The PDK used here is IHP SG13G2 with a modified .lib file: the timing, capacitance and power values were changed, while the .lef, .gds and wire RC files are unchanged. All results below are for the modified .lib, and differ from what the original PDK gives.

`config.mk`:
```
export PLATFORM = ihp-sg13g2
export DESIGN_NAME = bus_rr_arbiter
export DESIGN_NICKNAME = d
export VERILOG_FILES = /design/src/rtl/bus_rr_arbiter.sv
export SDC_FILE = /design/constraint.sdc
export NUM_CORES = 1
export LEC_CHECK = 0
export BUFFER_PORTS_ARGS = -buffer_cell sg13g2_buf_2
export CORE_MARGIN = 24
export CORE_UTILIZATION = 40
export CTS_CLUSTER_DIAMETER = 40
export DETAILED_ROUTE_END_ITERATION = 7
export GPL_TIMING_DRIVEN = 0
export LIB_FILES = /design/modified/sg13g2_stdcell_typ_1p20V_25C.lib
export MAX_ROUTING_LAYER = Metal4
export PLACE_DENSITY_LB_ADDON = 0.15
export SLEW_MARGIN = 20
export SYNTH_ARGS = -nofsm -noshare
export SYNTH_HDL_FRONTEND = slang
export SYNTH_SLANG_ARGS = --single-unit
```
`constraint.sdc`:
```
create_clock -name clk_i -period 3.36 [get_ports clk_i]
set_clock_uncertainty 0.05 [all_clocks]
set_input_delay 0.168 -clock clk_i [delete_from_list [all_inputs] [get_ports clk_i]]
set_output_delay 0.168 -clock clk_i [all_outputs]
set_load 0.03 [all_outputs]
```
`src/rtl/bus_rr_arbiter.sv`:
```
// ============================================================================
//  Module   : bus_rr_arbiter
//  Purpose  : Round-robin arbiter of N cache requesters onto one memory port,
//             running whole-block read/write bursts. Optional snoop outputs
//             are enabled by defining BUS_SNOOP_EN.
//  Revision : 1.0 - initial release
// ============================================================================
`default_nettype none

module bus_rr_arbiter #(
  parameter int num_caches_p     = 4,
  parameter int block_width_p    = 8,
  parameter int dma_data_width_p = 2,
  localparam int beats_lp = block_width_p / dma_data_width_p,
  localparam int pkt_w_lp = 1 + 32 + dma_data_width_p * 32,
  localparam int C_OWN_W  = (num_caches_p > 1) ? $clog2(num_caches_p) : 1
) (
  input  logic                               clk_i,
  input  logic                               reset_i,
  input  logic [num_caches_p-1:0]            cb_valid_i,
  input  logic [num_caches_p*pkt_w_lp-1:0]   cb_pkt_i,
  output logic [num_caches_p-1:0]            cb_yumi_o,
  output logic [num_caches_p-1:0]            cb_valid_o,
  output logic [dma_data_width_p*32-1:0]     cb_data_o,
  input  logic                               mem_ready_i,
  output logic                               mem_valid_o,
  output logic                               mem_we_o,
  output logic [31:0]                        mem_addr_o,
  output logic [dma_data_width_p*32-1:0]     mem_wdata_o,
  input  logic                               mem_valid_i,
  input  logic [dma_data_width_p*32-1:0]     mem_data_i,
  output logic                               busy_o,
  output logic [C_OWN_W-1:0]                 owner_o
`ifdef BUS_SNOOP_EN
  ,
  output logic                               snoop_valid_o,
  output logic [31:0]                        snoop_addr_o,
  output logic                               snoop_we_o,
  output logic [num_caches_p-1:0]            snoop_mask_o
`endif
);

  localparam int          C_DW         = dma_data_width_p * 32;
  localparam int          C_ALIGN      = $clog2(block_width_p * 4);
  localparam int          C_BEAT_W     = (beats_lp > 1) ? $clog2(beats_lp) : 1;
  localparam logic [31:0] C_ALIGN_MASK = ~((32'd1 << C_ALIGN) - 32'd1);
  localparam logic [31:0] C_BEAT_BYTES = 32'(dma_data_width_p * 4);
  localparam logic [C_BEAT_W-1:0] C_LAST_BEAT = C_BEAT_W'(beats_lp - 1);

  typedef enum logic [1:0] {
    S_IDLE     = 2'd0,
    S_WR_BURST = 2'd1,
    S_RD_WAIT  = 2'd2
  } state_t;

  state_t              r_state,  w_state_nxt;
  logic [C_OWN_W-1:0]  r_rr,     w_rr_nxt;
  logic [C_OWN_W-1:0]  r_owner,  w_owner_nxt;
  logic [31:0]         r_base,   w_base_nxt;
  logic [C_BEAT_W-1:0] r_beat,   w_beat_nxt;
  logic [C_BEAT_W-1:0] r_rd_cnt, w_rd_cnt_nxt;

  logic                w_any;
  logic [C_OWN_W-1:0]  w_win;
  logic [pkt_w_lp-1:0] w_win_pkt;
  logic                w_win_we;
  logic [31:0]         w_win_base;
  logic [C_DW-1:0]     w_win_wdata;
  logic [C_DW-1:0]     w_own_wdata;

  // Scan downward so the requester closest to r_rr is the last (winning) hit.
  always_comb begin
    w_any = 1'b0;
    w_win = '0;
    for (int i = num_caches_p - 1; i >= 0; i--) begin
      if (cb_valid_i[(int'(r_rr) + i) % num_caches_p]) begin
        w_any = 1'b1;
        w_win = C_OWN_W'((int'(r_rr) + i) % num_caches_p);
      end
    end
  end

  always_comb begin
    w_win_pkt   = cb_pkt_i[int'(w_win) * pkt_w_lp +: pkt_w_lp];
    w_win_we    = w_win_pkt[pkt_w_lp-1];
    w_win_base  = w_win_pkt[pkt_w_lp-2 -: 32] & C_ALIGN_MASK;
    w_win_wdata = w_win_pkt[C_DW-1:0];
    w_own_wdata = cb_pkt_i[int'(r_owner) * pkt_w_lp +: C_DW];
  end

  always_ff @(posedge clk_i) begin
    if (reset_i) begin
      r_state  <= S_IDLE;
      r_rr     <= '0;
      r_owner  <= '0;
      r_base   <= '0;
      r_beat   <= '0;
      r_rd_cnt <= '0;
    end else begin
      r_state  <= w_state_nxt;
      r_rr     <= w_rr_nxt;
      r_owner  <= w_owner_nxt;
      r_base   <= w_base_nxt;
      r_beat   <= w_beat_nxt;
      r_rd_cnt <= w_rd_cnt_nxt;
    end
  end

  // Handshake outputs are suppressed during reset so an aborted burst emits nothing.
  always_comb begin
    w_state_nxt  = r_state;
    w_rr_nxt     = r_rr;
    w_owner_nxt  = r_owner;
    w_base_nxt   = r_base;
    w_beat_nxt   = r_beat;
    w_rd_cnt_nxt = r_rd_cnt;
    cb_yumi_o    = '0;
    cb_valid_o   = '0;
    mem_valid_o  = 1'b0;
    mem_we_o     = 1'b0;
    mem_addr_o   = '0;
    mem_wdata_o  = '0;
`ifdef BUS_SNOOP_EN
    snoop_valid_o = 1'b0;
    snoop_addr_o  = '0;
    snoop_we_o    = 1'b0;
    snoop_mask_o  = '0;
`endif
    if (!reset_i) begin
      case (r_state)
        S_IDLE: begin
          if (w_any && mem_ready_i) begin
            cb_yumi_o[w_win] = 1'b1;
            mem_valid_o      = 1'b1;
            mem_we_o         = w_win_we;
            mem_addr_o       = w_win_base;
            mem_wdata_o      = w_win_wdata;
            w_owner_nxt      = w_win;
            w_base_nxt       = w_win_base;
            w_rr_nxt         = C_OWN_W'((int'(w_win) + 1) % num_caches_p);
            w_rd_cnt_nxt     = '0;
            if (!w_win_we) begin
              w_state_nxt = S_RD_WAIT;
              w_beat_nxt  = '0;
            end else if (beats_lp > 1) begin
              w_state_nxt = S_WR_BURST;
              w_beat_nxt  = C_BEAT_W'(1);
            end else begin
              w_beat_nxt  = '0;
            end
`ifdef BUS_SNOOP_EN
            snoop_valid_o        = 1'b1;
            snoop_addr_o         = w_win_base;
            snoop_we_o           = w_win_we;
            snoop_mask_o         = '1;
            snoop_mask_o[w_win]  = 1'b0;
`endif
          end
        end
        S_WR_BURST: begin
          if (cb_valid_i[r_owner] && mem_ready_i) begin
            cb_yumi_o[r_owner] = 1'b1;
            mem_valid_o        = 1'b1;
            mem_we_o           = 1'b1;
            mem_addr_o         = r_base + C_BEAT_BYTES * 32'(r_beat);
            mem_wdata_o        = w_own_wdata;
            if (r_beat == C_LAST_BEAT) begin
              w_beat_nxt  = '0;
              w_state_nxt = S_IDLE;
            end else begin
              w_beat_nxt  = r_beat + C_BEAT_W'(1);
            end
          end
        end
        S_RD_WAIT: begin
          if (mem_valid_i) begin
            cb_valid_o[r_owner] = 1'b1;
            if (r_rd_cnt == C_LAST_BEAT) begin
              w_rd_cnt_nxt = '0;
              w_state_nxt  = S_IDLE;
            end else begin
              w_rd_cnt_nxt = r_rd_cnt + C_BEAT_W'(1);
            end
          end
        end
        default: w_state_nxt = S_IDLE;
      endcase
    end
  end

  assign cb_data_o = mem_data_i;
  assign busy_o    = (r_state != S_IDLE);
  assign owner_o   = r_owner;

endmodule

`default_nettype wire
```
`ihp-sg13g2_excerpts/config.mk`:
```
# Excerpt of ihp-sg13g2/config.mk
# The design's config.mk overrides what is set with ?=.
export DONT_USE_CELLS += \
sg13g2_lgcp_1 \
sg13g2_sighold \
sg13g2_slgcp_1 \
sg13g2_dfrbp_2
export IO_PLACER_V ?= Metal2
export IO_PLACER_H ?= Metal3
export MIN_ROUTING_LAYER    ?= Metal2
export MAX_ROUTING_LAYER    ?= Metal5
```
`ihp-sg13g2_excerpts/tech.lef`:
```
# Excerpt of ihp-sg13g2/lef/sg13g2_tech.lef
LAYER Metal2
  TYPE ROUTING ;
  DIRECTION VERTICAL ;
  PITCH 0.48 ;
  WIDTH 0.20 ;
END Metal2
LAYER Metal3
  TYPE ROUTING ;
  DIRECTION HORIZONTAL ;
  PITCH 0.42 ;
  WIDTH 0.20 ;
END Metal3
LAYER Metal4
  TYPE ROUTING ;
  DIRECTION VERTICAL ;
  PITCH 0.48 ;
  WIDTH 0.20 ;
END Metal4
LAYER Metal5
  TYPE ROUTING ;
  DIRECTION HORIZONTAL ;
  PITCH 0.42 ;
  WIDTH 0.20 ;
END Metal5
# Excerpt of ihp-sg13g2/lef/sg13g2_stdcell.lef
SITE CoreSite
  CLASS CORE ;
  SIZE 0.48 BY 3.78 ;
END CoreSite
```
`ihp-sg13g2_excerpts/setRC.tcl`:
```
# Excerpt of ihp-sg13g2/setRC.tcl
# Resistance in kohm and capacitance in pF, per um of wire. Final timing uses extracted values instead.
set_layer_rc -layer Metal2 -resistance 2.53519E-03 -capacitance 1.69121E-04
set_layer_rc -layer Metal3 -resistance 1.54329E-03 -capacitance 1.82832E-04
set_layer_rc -layer Metal4 -resistance 6.31424E-04 -capacitance 1.66454E-04
set_layer_rc -layer Metal5 -resistance 6.84051E-04 -capacitance 8.57431E-05
set_wire_rc -signal -resistance 2.07259E-03 -capacitance 1.73072E-04
set_wire_rc -clock -resistance 2.48603E-03 -capacitance 1.44812E-04
```
`ihp-sg13g2_excerpts/modified/cells.lib`:
```
/* modified .lib: these are not the original PDK's values */
/* Excerpt of the modified library that the flow read. Cells: for some kinds of gate, the type with
   the most instances after synthesis (run 1). Some cells of the worst setup path after layout (run
   1) are included. Delay tables are given for some arcs of that path, cut to the rows and columns
   near its slews and loads. Where several tables fit an arc's edges, the slowest sets its delay;
   tables that set no delay on this path are left out. The other tables are samples, cut to their
   first index points. Other cells, attributes and tables are omitted. */
/* /design/modified/sg13g2_stdcell_typ_1p20V_25C.lib (modified) */
library (sg13g2_stdcell_typ_1p20V_25C) {
  delay_model : table_lookup;
  capacitive_load_unit (1,pf);
  leakage_power_unit : "1pW";
  time_unit : "1ns";
  voltage_unit : "1V";
  nom_voltage : 1.2;
  power_lut_template (POWER_7x7ds1) {
    variable_1 : input_transition_time;
    variable_2 : total_output_net_capacitance;
  }
  lu_table_template (TIMING_DELAY_7x7ds1) {
    variable_1 : input_net_transition;
    variable_2 : total_output_net_capacitance;
  }
  power_lut_template (passive_POWER_7x1ds1) {
    variable_1 : input_transition_time;
  }
  cell (sg13g2_a21o_1) {
    area : 12.7008;
    cell_leakage_power : 101.309;
    pin (X) {
      direction : "output";
      function : "((A1*A2)+B1)";
    }
    pin (A1) {
      direction : "input";
      capacitance : 0.00255453;
    }
    pin (A2) {
      direction : "input";
      capacitance : 0.0026389;
    }
    pin (B1) {
      direction : "input";
      capacitance : 0.00247373;
    }
  }
  cell (sg13g2_a22oi_1) {
    area : 10.8486;
    pin (Y) {
      direction : "output";
      function : "!((A1*A2)+(B1*B2))";
      timing () {
        related_pin : "B1";
        timing_sense : negative_unate;
        timing_type : combinational;
        when : "(A1 * !A2)";
        cell_rise (TIMING_DELAY_7x7ds1) {
          index_1 ("0.0186, 0.0966");
          index_2 ("0.001, 0.0234");
          values ( \
            "0.0689848, 0.229035", \
            "0.105988, 0.272525" \
          );
        }
      }
    }
    pin (A1) {
      direction : "input";
      capacitance : 0.00291739;
    }
    pin (A2) {
      direction : "input";
      capacitance : 0.00290995;
    }
    pin (B1) {
      direction : "input";
      capacitance : 0.0028556;
    }
    pin (B2) {
      direction : "input";
      capacitance : 0.00283447;
    }
  }
  cell (sg13g2_and2_1) {
    area : 9.072;
    cell_leakage_power : 89.4465;
    pin (X) {
      direction : "output";
      function : "(A*B)";
      timing () {
        related_pin : "A";
        timing_sense : positive_unate;
        timing_type : combinational;
        cell_rise (TIMING_DELAY_7x7ds1) {
          index_1 ("0.0186, 0.0966");
          index_2 ("0.001, 0.0234, 0.039");
          values ( \
            "0.0543639, 0.110767, 0.146604", \
            "0.0807595, 0.137961, 0.173735" \
          );
        }
      }
    }
    pin (A) {
      direction : "input";
      capacitance : 0.00320363;
    }
    pin (B) {
      direction : "input";
      capacitance : 0.00319551;
    }
  }
  cell (sg13g2_buf_1) {
    area : 7.2576;
    cell_leakage_power : 131.277;
    pin (X) {
      direction : "output";
      function : "A";
    }
    pin (A) {
      direction : "input";
      capacitance : 0.00264817;
    }
  }
  cell (sg13g2_buf_4) {
    area : 14.5152;
    pin (X) {
      direction : "output";
      function : "A";
      timing () {
        related_pin : "A";
        timing_sense : positive_unate;
        timing_type : combinational;
        cell_rise (TIMING_DELAY_7x7ds1) {
          index_1 ("0.0966, 0.174, 0.3294");
          index_2 ("0.001, 0.0936");
          values ( \
            "0.110311, 0.185567", \
            "0.139228, 0.216907", \
            "0.182296, 0.265234" \
          );
        }
        cell_fall (TIMING_DELAY_7x7ds1) {
          index_1 ("0.0186, 0.0966");
          index_2 ("0.001, 0.0936");
          values ( \
            "0.0611957, 0.124113", \
            "0.0978482, 0.161754" \
          );
        }
      }
    }
    pin (A) {
      direction : "input";
      capacitance : 0.00433152;
    }
  }
  cell (sg13g2_dfrbpq_1) {
    area : 48.9888;
    cell_leakage_power : 525.831;
    pin (Q) {
      direction : "output";
      function : "IQ";
      timing () {
        related_pin : "CLK";
        timing_sense : non_unate;
        timing_type : rising_edge;
        cell_fall (TIMING_DELAY_7x7ds1) {
          index_1 ("0.0186, 0.0966");
          index_2 ("0.001, 0.0234");
          values ( \
            "0.134228, 0.181933", \
            "0.166948, 0.214762" \
          );
        }
      }
    }
    pin (CLK) {
      direction : "input";
      capacitance : 0.00326822;
      internal_power () {
        rise_power (passive_POWER_7x1ds1) {
          index_1 ("0.0186, 0.0966, 0.174");
          values ( \
            "0.00773276, 0.00746235, 0.00748083" \
          );
        }
      }
    }
    pin (D) {
      direction : "input";
      capacitance : 0.00167515;
    }
    pin (RESET_B) {
      direction : "input";
      capacitance : 0.00600226;
    }
    ff (IQ,IQN) {
      clear : "RESET_B'";
      clocked_on : "CLK";
      next_state : "D";
    }
  }
  cell (sg13g2_inv_1) {
    area : 5.4432;
    cell_leakage_power : 47.8824;
    pin (Y) {
      direction : "output";
      function : "!(A)";
      timing () {
        related_pin : "A";
        timing_sense : negative_unate;
        timing_type : combinational;
        cell_rise (TIMING_DELAY_7x7ds1) {
          index_1 ("0.0186, 0.0966");
          index_2 ("0.001, 0.0234");
          values ( \
            "0.0285849, 0.118007", \
            "0.0553684, 0.177057" \
          );
        }
      }
    }
    pin (A) {
      direction : "input";
      capacitance : 0.00381371;
    }
  }
  cell (sg13g2_mux2_1) {
    area : 18.144;
    pin (X) {
      direction : "output";
      function : "(!S*A0)+(S*A1)";
      timing () {
        related_pin : "S";
        timing_sense : negative_unate;
        timing_type : combinational;
        when : "(A0 * !A1)";
        cell_fall (TIMING_DELAY_7x7ds1) {
          index_1 ("0.0966, 0.174, 0.3294");
          index_2 ("0.001, 0.0234, 0.039");
          values ( \
            "0.134154, 0.185638, 0.213912", \
            "0.150747, 0.202139, 0.23053", \
            "0.17455, 0.226015, 0.254328" \
          );
        }
      }
    }
    pin (A0) {
      direction : "input";
      capacitance : 0.00308641;
    }
    pin (A1) {
      direction : "input";
      capacitance : 0.00320192;
    }
    pin (S) {
      direction : "input";
      capacitance : 0.00560584;
    }
  }
  cell (sg13g2_mux4_1) {
    area : 38.1024;
    cell_leakage_power : 297.584;
    pin (X) {
      direction : "output";
      function : "(A0*(!S0*!S1))+(A1*(S0*!S1))+(A2*(!S0*S1))+(A3*(S0*S1))";
      internal_power () {
        related_pin : "S1";
        rise_power (POWER_7x7ds1) {
          index_1 ("0.0186, 0.0966, 0.174");
          index_2 ("0.001, 0.0234");
          values ( \
            "0.00780829, 0.00812245", \
            "0.00811636, 0.00849688", \
            "0.00840191, 0.00868972" \
          );
        }
      }
    }
    pin (A0) {
      direction : "input";
      capacitance : 0.00308846;
    }
    pin (A1) {
      direction : "input";
      capacitance : 0.00306331;
    }
    pin (A2) {
      direction : "input";
      capacitance : 0.00308697;
    }
    pin (A3) {
      direction : "input";
      capacitance : 0.00315552;
    }
    pin (S0) {
      direction : "input";
      capacitance : 0.00915615;
    }
    pin (S1) {
      direction : "input";
      capacitance : 0.00557004;
    }
  }
  cell (sg13g2_nand2_1) {
    area : 7.2576;
    cell_leakage_power : 51.9972;
    pin (Y) {
      direction : "output";
      function : "!(A*B)";
      timing () {
        related_pin : "A";
        timing_sense : negative_unate;
        timing_type : combinational;
        cell_fall (TIMING_DELAY_7x7ds1) {
          index_1 ("0.174, 0.3294, 0.6408");
          index_2 ("0.001, 0.0234, 0.039");
          values ( \
            "0.0598532, 0.18309, 0.245873", \
            "0.0758339, 0.234011, 0.307664", \
            "0.0984966, 0.30915, 0.403125" \
          );
        }
      }
      internal_power () {
        related_pin : "B";
        rise_power (POWER_7x7ds1) {
          index_1 ("0.0186, 0.0966, 0.174");
          index_2 ("0.001, 0.0234");
          values ( \
            "0.00138107, 0.00148553", \
            "0.00127306, 0.00138915", \
            "0.00135543, 0.00134549" \
          );
        }
      }
    }
    pin (A) {
      direction : "input";
      capacitance : 0.0031168;
    }
    pin (B) {
      direction : "input";
      capacitance : 0.00321637;
    }
  }
  cell (sg13g2_nor2_1) {
    area : 7.2576;
    cell_leakage_power : 62.1926;
    pin (Y) {
      direction : "output";
      function : "!(A+B)";
      timing () {
        related_pin : "A";
        timing_sense : negative_unate;
        timing_type : combinational;
        cell_rise (TIMING_DELAY_7x7ds1) {
          index_1 ("0.0186, 0.0966, 0.174");
          index_2 ("0.001, 0.0234, 0.039");
          values ( \
            "0.0377531, 0.155625, 0.236426", \
            "0.0590495, 0.183636, 0.264709", \
            "0.0706212, 0.208076, 0.290183" \
          );
        }
      }
    }
    pin (A) {
      direction : "input";
      capacitance : 0.00370963;
    }
    pin (B) {
      direction : "input";
      capacitance : 0.00356125;
    }
  }
  cell (sg13g2_o21ai_1) {
    area : 9.072;
    cell_leakage_power : 106.378;
    pin (Y) {
      direction : "output";
      function : "!((A1+A2)*B1)";
      timing () {
        related_pin : "A2";
        timing_sense : negative_unate;
        timing_type : combinational;
        cell_fall (TIMING_DELAY_7x7ds1) {
          index_1 ("0.0186, 0.0966");
          index_2 ("0.001, 0.0234, 0.039");
          values ( \
            "0.0397156, 0.13501, 0.199839", \
            "0.0631913, 0.170428, 0.236095" \
          );
        }
      }
    }
    pin (A1) {
      direction : "input";
      capacitance : 0.00448416;
    }
    pin (A2) {
      direction : "input";
      capacitance : 0.004443;
    }
    pin (B1) {
      direction : "input";
      capacitance : 0.00426881;
    }
  }
  cell (sg13g2_or3_1) {
    area : 12.7008;
    cell_leakage_power : 102.415;
    pin (X) {
      direction : "output";
      function : "(A+B+C)";
      timing () {
        related_pin : "A";
        timing_sense : positive_unate;
        timing_type : combinational;
        cell_rise (TIMING_DELAY_7x7ds1) {
          index_1 ("0.0186, 0.0966");
          index_2 ("0.001, 0.0234");
          values ( \
            "0.0768221, 0.157314", \
            "0.125476, 0.206438" \
          );
        }
      }
    }
    pin (A) {
      direction : "input";
      capacitance : 0.0033725;
    }
    pin (B) {
      direction : "input";
      capacitance : 0.00328592;
    }
    pin (C) {
      direction : "input";
      capacitance : 0.003124;
    }
  }
  cell (sg13g2_tiehi) {
    area : 7.2576;
    cell_leakage_power : 39.4849;
    pin (L_HI) {
      direction : "output";
      function : "1";
    }
  }
}
```
The following results are with the modified .lib, not the original.
== After elaboration in Yosys (flattened, before gate mapping) ==
Cells that the tools add are included.
W data, S select, Z words.

* Bits in registers: 37
* Bits of input ports: 460
* Output and inout port bits: 173
* Word-level logic and storage cells: 115

* Add/subtract/negate cells: 7
* $mul: 2
* Order comparisons: 8
* Equal/unequal tests: 9
* Shift operators: 2
* Mux-type cells: 63
* Bitwise logic cells: 3
* Reductions and logical operators: 15

{| class="wikitable"
|+ Operator list
! kind !! count
|-
| $shiftx A388 B10 Y64 || 1
|-
| $shiftx A388 B10 Y97 || 1
|-
| $mux W64 || 3
|-
| $pmux W64 S2 || 1
|-
| $mux W32 || 3
|-
| $pmux W32 S2 || 1
|-
| $add A32 B5 Y32 || 1
|-
| $mux W2 || 16
|-
| $mux W4 || 6
|-
| $mux W1 || 20
|-
| $mul A2 B7 Y9 const B || 2
|-
| $lt A3 B4 Y1 const B || 3
|-
| $bmux W1 S2 || 5
|-
| $ne A2 B2 Y1 const B || 5
|-
| $lt A2 B3 Y1 const B || 3
|-
| $add A2 B1 Y2 const B || 4
|-
| $pmux W2 S2 || 2
|-
| $pmux W4 S2 || 1
|-
| $eq A2 B2 Y1 const B || 3
|-
| $pmux W2 S3 || 1
|-
| $reduce_and A3 Y1 || 2
|-
| $reduce_bool A2 Y1 || 3
|-
| $reduce_or A2 Y1 || 3
|-
| $reduce_and A5 Y1 || 1
|-
| 9 further kinds || 18
|}

== Logic depth before layout (Yosys ltp) ==
Gate-level depths: netlist (run 1).

* Depth in word-level cells: 17
* Depth in mapped cells: 10
* Gate-level depth less buffers: 6

== Worst setup path before layout (run 1) ==
OpenSTA, ideal clock, no wires.

* Path type: in2out
* Start point: input cb_valid_i[3]
* End point: output mem_wdata_o[15]
* Data arrival time: 1.349 ns
* Required time: 3.142 ns
* Path slack: 1.793 ns
* Cell stages on the path: 9
* Path buffers: 3
* Cells stage by stage: buf_8 -> or2_1 -> a221oi_1 -> buf_2 -> buf_4 -> and2_1 -> a221oi_1 -> a21o_1 -> a21oi_1

* Word-level cells in the longest chain between the ends: 12
* Elaborated cells between the ends (all ways): 29
* Those cells by class: mul: 1; shift: 1; mux: 25; reduce/logical: 2

{| class="wikitable"
|+ RTL lines
! element !! RTL line !! RTL
|-
| start: declaration || 20 || <nowiki>input logic [num_caches_p-1:0] cb_valid_i,</nowiki>
|-
| $bmux W1 S2 || 76 || <nowiki>if (cb_valid_i[(int'(r_rr) + i) % num_caches_p]) begin</nowiki>
|-
| $mux W1 (not written as such) (2 in series) || 76 ||
|-
| $mux W2 (4 in series) || 76 ||
|-
| $mul A2 B7 Y9 || 84 || <nowiki>w_win_pkt = cb_pkt_i[int'(w_win) * pkt_w_lp +: pkt_w_lp];</nowiki>
|-
| $shiftx A388 B10 Y97 || 84 ||
|-
| $mux W64 || 132 || <nowiki>if (w_any && mem_ready_i) begin</nowiki>
|-
| $pmux W64 S2 (*) || 130 || <nowiki>case (r_state)</nowiki>
|-
| $mux W64 (*) || 129 || <nowiki>if (!reset_i) begin</nowiki>
|-
| end: declaration || 29 || <nowiki>output logic [dma_data_width_p*32-1:0] mem_wdata_o,</nowiki>
|}

Mark *: on every way between the ends. The rest lies on a longest branch, timed or not. The select of a mux whose other input is x is not followed.

== Final worst setup path (run 1) ==
* Start point: register r_rr[1]
* End point: output mem_addr_o[13]

* Word-level cells in the longest chain between the ends: 13
* Elaborated cells between the ends (all ways): 28
* Those cells by class: add/sub: 3; mul: 1; shift: 1; mux: 22; reduce/logical: 1

{| class="wikitable"
|+ RTL lines
! element !! RTL line !! RTL
|-
| start: declaration || 57 || <nowiki>logic [C_OWN_W-1:0] r_rr, w_rr_nxt;</nowiki>
|-
| start signal: assignment || 101 || <nowiki>r_rr <= w_rr_nxt;</nowiki>
|-
| $add A2 B2 Y2 || 76, 78 ||
|-
| $bmux W1 S2 || 76 ||
|-
| $mux W1 (not written as such) (2 in series) || 76 ||
|-
| $mux W2 (4 in series) || 76 ||
|-
| $mul A2 B7 Y9 || 84 ||
|-
| $shiftx A388 B10 Y97 || 84 ||
|-
| $mux W32 (*) || 132 ||
|-
| $pmux W32 S2 (*) || 130 ||
|-
| $mux W32 (*) || 129 ||
|-
| end: declaration || 28 || <nowiki>output logic [31:0] mem_addr_o,</nowiki>
|}

Marks and branches as above.

== Cells and area after synthesis (run 1), for the excerpt's cell types ==
{| class="wikitable"
|+ Instances and area
! library cell !! count !! total area (um2)
|-
| nand2_1 || 248 || 1799.9
|-
| buf_1 || 107 || 776.6
|-
| and2_1 || 70 || 635.0
|-
| a21o_1 || 68 || 863.7
|-
| mux4_1 || 66 || 2514.8
|-
| mux2_1 || 58 || 1052.4
|-
| dfrbpq_1 || 37 || 1812.6
|-
| a22oi_1 || 30 || 325.5
|-
| nor2_1 || 18 || 130.6
|-
| buf_4 || 14 || 203.2
|-
| inv_1 || 9 || 49.0
|-
| o21ai_1 || 8 || 72.6
|-
| or3_1 || 2 || 25.4
|-
| tiehi || 1 || 7.3
|-
| types not in the excerpt (15) || 221 || 2915.7
|-
| all cells || 957 || 13184.1
|}

== Cell delays on the worst setup path of the routed design (run 1) ==
Loads are pin plus wire capacitance. Wire resistance can move a delay away from a plain table lookup.

* Path type: reg2out
* Clock arrival at the launching flip-flop: 0.1750 ns

{| class="wikitable"
|+ Arcs
! library cell !! pins !! edge in and out !! input wire delay (ns) !! slew at the input (ns) !! load (pF) !! arc delay (ns) !! output arrival (ns)
|-
| dfrbpq_1 || CLK -> Q || rise -> fall || 0.0000 || 0.0263 || 0.0188 || 0.1751 || 0.3501
|-
| buf_4 || A -> X || fall -> fall || 0.0003 || 0.0569 || 0.0167 || 0.0900 || 0.4404
|-
| buf_1 || A -> X || fall -> fall || 0.0001 || 0.0277 || 0.0370 || 0.1392 || 0.5797
|-
| a21oi_1 || A1 -> Y || fall -> rise || 0.0005 || 0.1174 || 0.0054 || 0.1264 || 0.7066
|-
| o21ai_1 || A2 -> Y || rise -> fall || 0.0000 || 0.0850 || 0.0040 || 0.0737 || 0.7803
|-
| a21oi_1 || A2 -> Y || fall -> rise || 0.0000 || 0.0560 || 0.0100 || 0.1482 || 0.9285
|-
| buf_4 || A -> X || rise -> rise || 0.0001 || 0.1345 || 0.0238 || 0.1432 || 1.0718
|-
| buf_8 || A -> X || rise -> rise || 0.0002 || 0.0431 || 0.0358 || 0.0795 || 1.1515
|-
| buf_1 || A -> X || rise -> rise || 0.0000 || 0.0305 || 0.0857 || 0.2871 || 1.4387
|-
| buf_8 || A -> X || rise -> rise || 0.0014 || 0.3447 || 0.0266 || 0.1639 || 1.6040
|-
| buf_1 || A -> X || rise -> rise || 0.0003 || 0.0402 || 0.0614 || 0.2254 || 1.8297
|-
| mux2_1 || S -> X || rise -> fall || 0.0009 || 0.2490 || 0.0034 || 0.1677 || 1.9984
|-
| a22oi_1 || B1 -> Y || fall -> rise || 0.0000 || 0.0279 || 0.0160 || 0.1810 || 2.1794
|-
| nand2_1 || A -> Y || rise -> fall || 0.0003 || 0.2010 || 0.0060 || 0.0912 || 2.2709
|-
| buf_2 || A -> X || fall -> fall || 0.0001 || 0.0671 || 0.0459 || 0.1403 || 2.4112
|}

* Data arrival time: 2.4133 ns
* Required time: 3.1420 ns
* Path slack: 0.7287 ns

The following results are with the modified .lib, not the original.
==> flow_metrics.env, run 1 <==
export IMPL_path_common_cell="buf_1"
export IMPL_syn_area_mm2=0.0132
export IMPL_r2r_cells=13
export IMPL_h_tree_depth=3
export IMPL_path_depth=14
export IMPL_cts_resized=0
export IMPL_ir_drop_mv=2.69
export IMPL_drv_slew=0
export IMPL_place_inst=1626
export IMPL_synth_mux_area_fraction=0.271
export IMPL_root_buffer="buf_8"
export IMPL_final_setup_tns_ps=0
export IMPL_cts_made_buffers=9
export IMPL_path_clk_slew_ps=30
export IMPL_grt_use_total=0.202
export IMPL_die_x_um=230
export IMPL_dp_hpwl_mm=54.4
export IMPL_fmax_ghz=0.380
export IMPL_yosysSeqAreaShare=0.137
export IMPL_path_cells="buf_4, buf_1, a21oi_1, o21ai_1, a21oi_1, buf_4, buf_8, buf_1, buf_8, buf_1, mux2_1, a22oi_1, nand2_1, buf_2"
export IMPL_drv_cap=0
export IMPL_clk_path_buf_depth=2
export IMPL_yosysWarningCount=1
export IMPL_die_y_um=230
export IMPL_ant_nets=0
export IMPL_arrival_ps=2410
export IMPL_wl_metal4_mm=2.54
export IMPL_fill_cells=1862
export IMPL_wl_per_cell_um=37.5
export IMPL_min_path_cells=2
export IMPL_synth_top_area_cell="mux4_1"
export IMPL_synth_most_common_cell="nand2_1"
export IMPL_syn_inst=957
export IMPL_tritoncts="done"
export IMPL_n_antenna_cell=0
export IMPL_crit_family="buffers and inverters"
export IMPL_worstSetupPathType="reg2out"
export IMPL_crit_required_ps=3140
export IMPL_slew_limit_headroom=0.815
export IMPL_ctsHoldBuffers=0
export IMPL_fp_dieArea_mm2=0.0527
export IMPL_yosysUniqueCellTypes=29
export IMPL_via_count=9854
export IMPL_hold_violations=0
export IMPL_grt_antenna_before_repair=0
export IMPL_min_path_type="reg2reg"
export IMPL_setup_violations_final=0
export IMPL_n_tap_cell=0
export IMPL_drive_gt1_frac=0.397
export IMPL_vias_per_cell=6.02
export IMPL_clock_sinks=37
export IMPL_grt_overflow_total=0
export IMPL_fin_nets=2097
export IMPL_post_route_period_util=0.783
export IMPL_outcome="finished clean"
export IMPL_seq_area_mm2=0.00181
export IMPL_ys_top_cells_by_count="nand2_1 (248), buf_1 (107), and2_1 (70)"
export IMPL_place_gp_congestion=0.831
export IMPL_grt_first_pass_wirelength_mm=84.3
export IMPL_core_area_mm2=0.0322
export IMPL_post_cts_setup_buffer_count=0
export IMPL_grt_setup_unrepaired="no"
export IMPL_layout_area_overhead_vs_synth_pct=46.0
export IMPL_grt_max_degree=9
export IMPL_period_minus_slack_ps=2630
export IMPL_powerDensity_mw_per_mm2=123
export IMPL_synth_comb_area_leader="multiplexers"
export IMPL_synth_top_area_share=0.191
export IMPL_final_cells=1638
export IMPL_synth_simple_area_share=0.219
export IMPL_slowest_delay_ps=290
export IMPL_regToRegSetupSlack_ps=1130
export IMPL_dr_pass1_iters=4
export IMPL_synth_avg_cell_area_um2=13.8
export IMPL_top_layer="Metal4"
export IMPL_ys_top_cells_by_area="mux4_1 (19%), dfrbpq_1 (14%), nand2_1 (14%)"
export IMPL_worstMarginPinSlew_ps=465
export IMPL_crit_fanout=8
export IMPL_clock_latency_ps=180
export IMPL_multi_input_area_mm2=0.00961
export IMPL_drv_fanout=0
export IMPL_drc=0
export IMPL_grt_pass1_vias=10300
export IMPL_start_util=0.409
export IMPL_critPathBufInv=8
export IMPL_drt_iter0_markers=829
export IMPL_ys_ff_latch=37
export IMPL_io_buffers=542
export IMPL_wl_mm=61.4
export IMPL_synth_top_flop_cell="dfrbpq_1"
export IMPL_num_io_pins=633
export IMPL_synth_xor_area_share=0
export IMPL_metal2Wirelength_mm=29.7
export IMPL_p_leak_uw=0.714
export IMPL_rows=47
export IMPL_total_power_uw=2360
export IMPL_slowest_stage="buf_1"
export IMPL_synth_compound_area_frac=0.239
export IMPL_wl_metal3_mm=29.1
export IMPL_critPathLaunchType="flip-flop"
export IMPL_end_kind="output port"
-- layout make-up --
| type | instances | share of cell area |
|---|---|---|
| Multi-Input combinational cell | 743 | 0.499 |
| Timing Repair Buffer | 631 | 0.289 |
| Tie cell | 40 | 0.0151 |
| Clock buffer | 9 | 0.0110 |
| Buffer | 166 | 0.0883 |
| Sequential cell | 37 | 0.0941 |
| Inverter | 9 | 0.00254 |
| Clock inverter | 3 | 0.000848 |
-- where the power goes --
| group | internal, µW | switching [µW] |
|---|---|---|
| Sequential | 481 | 26.0 |
| Clock | 187 | 150 |
| Combinational | 699 | 816 |
-- logic make-up (layout without fill, tap and decap cells) --
kind of cell | count (synthesis) | count (layout)
other | 2 | 40
AO/OA/AOI/OAI | 250 | 250
flip-flops | 37 | 37
buffers and inverters | 175 | 818
multiplexers | 124 | 124
AND/OR/NAND/NOR | 369 | 369
-- routing by layer --
layer	track usage	vias up
Metal1	-	4824
Metal2	0.345	4671
Metal3	0.244	359
Metal4	0.00469	0
Metal5	-	-
-- layout by cell type (no fill, tap or decap), types with 3 or more instances in the layout --
cell      synthesis  final
o21ai_1           8      8
tiehi             1     37
buf_4            14     14
mux4_1           66     66
nor2_1           18     18
inv_1             9     12
and2_1           70     70
a22oi_1          30     30
nand2b_1          6      6
dfrbpq_1         37     37
nor2b_1           7      7
buf_16            5      5
tielo             1      3
nor3_1            5      5
nand2_1         248    248
nor4_1            3      3
a221oi_1         66     66
buf_2            31    573
a21o_1           68     68
a21oi_2          41     41
buf_1           107    196
a21oi_1          37     37
mux2_1           58     58
nand4_1           5      5
buf_8             9     18
-- worst min-delay path, stage by stage, from the launching register on --
cell	delay, ps
dfrbpq_1	150
nand2_1	30
nand2_1	40
-- state kept, by name, indices dropped and copies added, names as in the netlist --
signal	cells
r_base	27
owner_o	2
r_beat	2
r_rd_cnt	2
r_rr	2
r_state	2
-- final timing paths --
check,from,to
hold reg to reg,r_base[20],r_base[20]
setup / recovery,r_rr[1],mem_addr_o[13]
setup reg to reg,r_rr[1],r_base[13]
hold / removal,r_base[20],r_base[20]
-- per-stage QoR --
stage | hold WS [ps] | setup slack, ps | instance area [µm²] | util
final | 202 | 729 | 19300 | 0.597
after global routing | 217 | 561 | 19300 | 0.597
after CTS | 204 | 725 | 19300 | 0.597
after detailed placement | 197 | 805 | 19000 | 0.590
after global placement | 193 | 1550 | 18400 | 0.570
after floorplan | 185 | 1790 | 13500 | -
Power figures use the tool's default switching activity.
==> inputs of run 2 (changes only) <==
Settings changed: ABC_AREA from default to 1.
Clock period 3.36 ns to 2.4 ns, I/O delays scaled along.
The following results are with the modified .lib, not the original.
==> run 2 against run 1 <==
Worst setup slack worse by 590 ps; via count is 31% higher; synthesized cell count is 64% higher; first-iteration DRC count is 34% higher; cell area is 15% higher; clock-buffer cell count stayed put; worst hold slack worse by 22 ps; critical endpoint is now mem_addr_o[29]; largest power group unchanged.
==> flow_metrics.env, run 2 <==
export IMPL_die_y_um=244
export IMPL_crit_required_ps=2230
export IMPL_start_util=0.407
export IMPL_drv_slew=0
export IMPL_synth_top_flop_cell="dfrbpq_1"
export IMPL_min_path_type="in2reg"
export IMPL_n_antenna_cell=0
export IMPL_cts_made_buffers=9
export IMPL_place_area_mm2=0.0214
export IMPL_slew_limit_headroom=0.855
export IMPL_layout_area_overhead_vs_synth_pct=43.0
export IMPL_crit_fanout=8
export IMPL_ys_top_cells_by_area="nand2_1 (17%), nor2_2 (13%), dfrbpq_1 (12%)"
export IMPL_place_gp_congestion=0.804
export IMPL_slowest_delay_ps=200
export IMPL_setup_violations_final=0
export IMPL_yosysWarningCount=1
export IMPL_n_tap_cell=0
export IMPL_worstSetupPathType="reg2out"
export IMPL_hold_violations=0
export IMPL_drv_fanout=0
export IMPL_grt_util_metal2=0.359
export IMPL_final_setup_tns_ps=0
export IMPL_syn_inst=1566
export IMPL_grt_overflow_total=0
export IMPL_drive_gt1_frac=0.413
export IMPL_period_minus_slack_ps=2260
export IMPL_powerDensity_mw_per_mm2=574
export IMPL_fill_cells=2398
export IMPL_clock_latency_ps=180
export IMPL_clock_sinks=37
export IMPL_wl_mm=73.0
export IMPL_metal2Wirelength_mm=34.2
export IMPL_synth_avg_cell_area_um2=9.85
export IMPL_path_clk_slew_ps=30
export IMPL_ys_ff_latch=37
export IMPL_dp_hpwl_mm=63.7
export IMPL_layout_common_cells="buf_2 (584), nand2_1 (367), nor2_1 (222)"
export IMPL_slowest_stage="dfrbpq_2"
export IMPL_stdcell_area_mm2=0.0220
export IMPL_grt_antenna_before_repair=0
export IMPL_grt_max_degree=9
export IMPL_grt_use_metal3=0.257
export IMPL_syn_area_mm2=0.0154
export IMPL_core_area_mm2=0.0378
export IMPL_fp_dieArea_mm2=0.0597
export IMPL_critPathLaunchType="flip-flop"
export IMPL_die_x_um=244
export IMPL_wl_metal3_mm=34.5
export IMPL_ctsHoldBuffers=0
export IMPL_synth_top_area_cell="nand2_1"
export IMPL_holdPathEnd="r_base[12]"
export IMPL_use_metal4=0.00470
export IMPL_drv_cap=0
export IMPL_regMostFlops="r_base"
export IMPL_grt_use_total=0.211
export IMPL_r2r_cells=20
export IMPL_reg2reg_to="r_base[29]"
export IMPL_io_buffers=544
export IMPL_grt_pass1_vias=12600
export IMPL_vias_per_cell=5.67
export IMPL_h_tree_depth=3
export IMPL_drc=0
export IMPL_wl_metal4_mm=4.32
export IMPL_regToRegSetupSlack_ps=510
export IMPL_post_place_ws_ps=-764
export IMPL_wl_per_cell_um=32.1
export IMPL_drt_iter0_markers=1109
export IMPL_final_common_cell="buf_2"
export IMPL_worst_slack_ps=138
export IMPL_fin_nets=2733
export IMPL_via_count=12900
export IMPL_root_buffer="buf_8"
export IMPL_num_io_pins=633
export IMPL_min_path_cells=3
export IMPL_synth_top_area_share=0.173
export IMPL_rr_startpoint="r_rr[0]"
export IMPL_busiest_layer="Metal2"
export IMPL_rows=51
export IMPL_ant_nets=0
export IMPL_fmax_ghz=0.442
export IMPL_end_kind="output port"
export IMPL_worstHoldStart="reset_i"
export IMPL_yosysUniqueCellTypes=31
export IMPL_dr_pass1_iters=5
export IMPL_post_route_period_util=0.943
export IMPL_clk_path_buf_depth=2
export IMPL_arrival_ps=2090
export IMPL_tritoncts="done"
export IMPL_synth_most_common_cell="nand2_1"
export IMPL_p_leak_uw=0.852
export IMPL_worstMarginPinSlew_ps=365
export IMPL_outcome="finished clean"
export IMPL_largest_reg_flops=27
export IMPL_path_cells="buf_16, buf_4, nand2b_1, nand2_2, nor2_2, nor2_1, nand2_1, nand2_1, nand2_2, buf_2, nor2_2, buf_2, buf_8, buf_2, nand2_1, o21ai_1, nor2_2, nor2_2, nor2b_1, nor2_1, buf_2"
export IMPL_yosysSeqAreaShare=0.118
export IMPL_ys_top_cells_by_count="nand2_1 (367), nor2_1 (226), nor2_2 (182)"
export IMPL_grt_first_pass_wirelength_mm=99.8
export IMPL_ir_drop_mv=17.0
run 2: worst max-delay path by stage:
stage	start	endpoint	slack, ps	cells after the start
CTS	r_rr[0]	mem_wdata_o[46]	1	16
finish	r_rr[0]	mem_addr_o[29]	140	21
floorplan	r_rr[0]	mem_addr_o[11]	710	18
detailed placement	r_rr[0]	mem_wdata_o[10]	-760	21
global route	owner_o[1]	mem_wdata_o[41]	-8	14
global placement	owner_o[0]	mem_wdata_o[0]	400	10
run 2: kinds of logic after synthesis:
family,count (synthesis),share of synthesized area
AO/OA/AOI/OAI,297,0.191
other,2,0.000942
buffers and inverters,281,0.169
XOR/XNOR,1,0.000942
flip-flops,37,0.118
AND/OR/NAND/NOR,948,0.521
run 2: stage by stage:
stage          power (µW)  hold WS [ps]  utilization  instances
6_report            12700           180        0.583       2274
5_1_grt             13500           179        0.583       2274
4_1_cts             12000           170        0.575       2271
3_5_place_dp        11500           250        0.566       2255
3_3_place_gp        10700           229        0.545       2148
2_1_floorplan        8290           214            -       1604
run 2: worst max-delay path: cells and delay by family, from the launching register on:
kind / cells / cell delay (ps)
simple gates: 13 / 860
buf+inv: 7 / 790
flops: 1 / 200
compound gates: 1 / 60
run 2: cell type report:
| cell class | instances | area [µm²] | area share |
|---|---|---|---|
| clock buffers | 9 | 212 | 0.00963 |
| clock inverters | 3 | 16.3 | 0.000741 |
| multi-input cells | 1246 | 11000 | 0.500 |
| inverters | 104 | 608 | 0.0276 |
| repair buffers | 658 | 6080 | 0.276 |
| tie cells | 40 | 290 | 0.0132 |
| flip-flops and latches | 37 | 1810 | 0.0823 |
| plain buffers | 177 | 2000 | 0.0905 |
run 2: where the power goes:
part,internal (µW),switching [µW]
clock,262,198
combinational,4170,7080
sequential,837,114
run 2: what timing repair did:
action                                 CTS  global route
endpoints found under the hold margin    0             0
setup buffers                            4             3
gates resized for setup                 34            53
setup endpoints to repair              102            87
pin swaps                                3             4
run 2: metal layers:
layer	vias to the layer above	share of wire
Metal1	6312	-
Metal2	5957	0.47
Metal3	619	0.47
Metal4	0	0.059
Metal5	-	0
==> inputs of run 3 (changes only) <==
Settings changed: CORE_ASPECT_RATIO from default to 2.
Clock period 2.4 ns to 2.7 ns, I/O delays scaled along.
The following results are with the modified .lib, not the original.
==> run 3 against run 2 <==
Global-route usage grew 0.41 points; sequential power decreased by 12%; worst setup slack improved by 30 ps; register-to-register slack gained 100 ps; power decreased by 12%; critical endpoint is now mem_wdata_o[2]; largest power group unchanged.
==> flow_metrics.env, run 3 (same netlist as run 2, synthesis figures left out) <==
export IMPL_p_int_uw=4520
export IMPL_crit_required_ps=2520
export IMPL_wl_mm=74.7
export IMPL_grt_max_degree=9
export IMPL_p_leak_uw=0.853
export IMPL_worst_slack_ps=168
export IMPL_die_x_um=187
export IMPL_grt_overflow_total=0
export IMPL_grt_antenna_before_repair=0
export IMPL_drv_cap=0
export IMPL_place_gp_congestion=0.834
export IMPL_worstSetupPathType="reg2out"
export IMPL_final_common_cell="buf_2"
export IMPL_dr_pass1_iters=4
export IMPL_hold_violations=0
export IMPL_fp_dieArea_mm2=0.0608
export IMPL_switching_share=0.595
export IMPL_period_minus_slack_ps=2530
export IMPL_cts_made_buffers=9
export IMPL_slew_limit_headroom=0.848
export IMPL_h_tree_depth=3
export IMPL_core_area_mm2=0.0378
export IMPL_ir_drop_mv=16.3
export IMPL_drv_fanout=0
export IMPL_seqPwrFrac=0.075
export IMPL_ant_nets=0
export IMPL_n_antenna_cell=0
export IMPL_tritoncts="done"
export IMPL_comb_power_share=0.866
export IMPL_end_kind="output port"
export IMPL_stdcell_area_mm2=0.0219
export IMPL_die_y_um=326
export IMPL_grt_use_total=0.215
export IMPL_fill_cells=2388
export IMPL_post_place_ws_ps=-424
export IMPL_layout_common_cells="buf_2 (577), nand2_1 (367), nor2_1 (226)"
export IMPL_critPathLaunchType="flip-flop"
export IMPL_grt_pass1_vias=12200
export IMPL_whs_ps=180
export IMPL_setup_violations_final=0
export IMPL_place_area_mm2=0.0214
export IMPL_outcome="finished clean"
export IMPL_via_count=13100
export IMPL_regMostFlops="r_base"
export IMPL_layout_area_overhead_vs_synth_pct=42.0
export IMPL_io_buffers=544
export IMPL_path_clk_slew_ps=20
export IMPL_dp_hpwl_mm=65.9
export IMPL_clock_sinks=37
export IMPL_powerDensity_mw_per_mm2=510
export IMPL_pwr_share_clk=0.059
export IMPL_fmax_ghz=0.395
export IMPL_largest_reg_flops=27
export IMPL_min_path_type="in2reg"
export IMPL_rows=72
export IMPL_vias_per_cell=5.78
export IMPL_n_tap_cell=0
export IMPL_regToRegSetupSlack_ps=610
export IMPL_drt_iter0_markers=1101
export IMPL_start_util=0.408
export IMPL_crit_fanout=8
export IMPL_power_switching_uw=6640
export IMPL_clk_path_buf_depth=2
export IMPL_grt_first_pass_wirelength_mm=102
export IMPL_drive_gt1_frac=0.400
export IMPL_drc=0
export IMPL_arrival_ps=2350
export IMPL_ctsHoldBuffers=0
export IMPL_num_io_pins=633
export IMPL_root_buffer="buf_8"
export IMPL_grt_setup_unrepaired="no"
export IMPL_drv_slew=0
export IMPL_worstMarginPinSlew_ps=382
export IMPL_post_route_period_util=0.938
export IMPL_clock_latency_ps=220
export IMPL_fin_nets=2727
export IMPL_wl_per_cell_um=32.9
[run 3: what timing repair did]
action	4_1_cts	5_1_grt
hold endpoints to repair	0	0
endpoints found under the setup margin	77	52
resized for setup	15	12
setup buffers	1	0
pin swaps	1	0
[run 3: final cells by class]
class                           count  area (µm²)  area share
Clock buffer                        9         386      0.0177
Timing Repair Buffer              652        5780       0.264
Multi-Input combinational cell   1246       11000       0.502
Clock inverter                      3        16.3    0.000746
Buffer                            177        2000      0.0912
Inverter                          104         608      0.0278
Tie cell                           40         290      0.0133
Sequential cell                    37        1810      0.0829
[run 3: critical path, stage by stage, from the launching register on]
cell,delay (ps)
dfrbpq_2,200
buf_16,80
buf_2,140
nand2b_1,90
nand2_2,50
and2_1,90
a21o_1,130
nor2_1,60
inv_2,100
buf_2,140
buf_2,200
buf_4,170
buf_1,290
nor2_2,90
nor2_1,120
nor2_2,50
buf_2,120
[run 3: metrics by stage]
step	utilization	cells	power, µW	setup TNS, ps
after detailed placement	0.567	2255	10300	-18680
after CTS	0.579	2268	11000	0
after global placement	0.546	2148	9560	0
after floorplan	-	1604	7370	0
final	0.580	2268	11200	0
after global routing	0.580	2268	12000	0
[run 3: power groups by stage]
stage                     Sequential (µW)  Combinational, µW  Clock [µW]
after floorplan                       828               6540           0
after global placement                836               8730           0
after detailed placement              844               9470           0
after CTS                             840               9490         661
after global routing                  857              10400         683
final                                 841               9660         654
[run 3: path summary, 6_finish.rpt]
kind,start,cells past startpoint,to
max,r_rr[0],16,mem_wdata_o[2]
min reg2reg,r_beat[1],2,r_beat[1]
max reg2reg,r_rr[1],18,r_base[22]
min,cb_pkt_i[96],6,r_state[1]
[run 3: layer usage]
| metal | GRT usage | up-vias | wire [µm] |
|---|---|---|---|
| Metal3 | 0.239 | 792 | 33600 |
| Metal1 | - | 6289 | - |
| Metal2 | 0.390 | 6024 | 34200 |
| Metal5 | - | - | 0 |
| Metal4 | 0.0108 | 0 | 6880 |
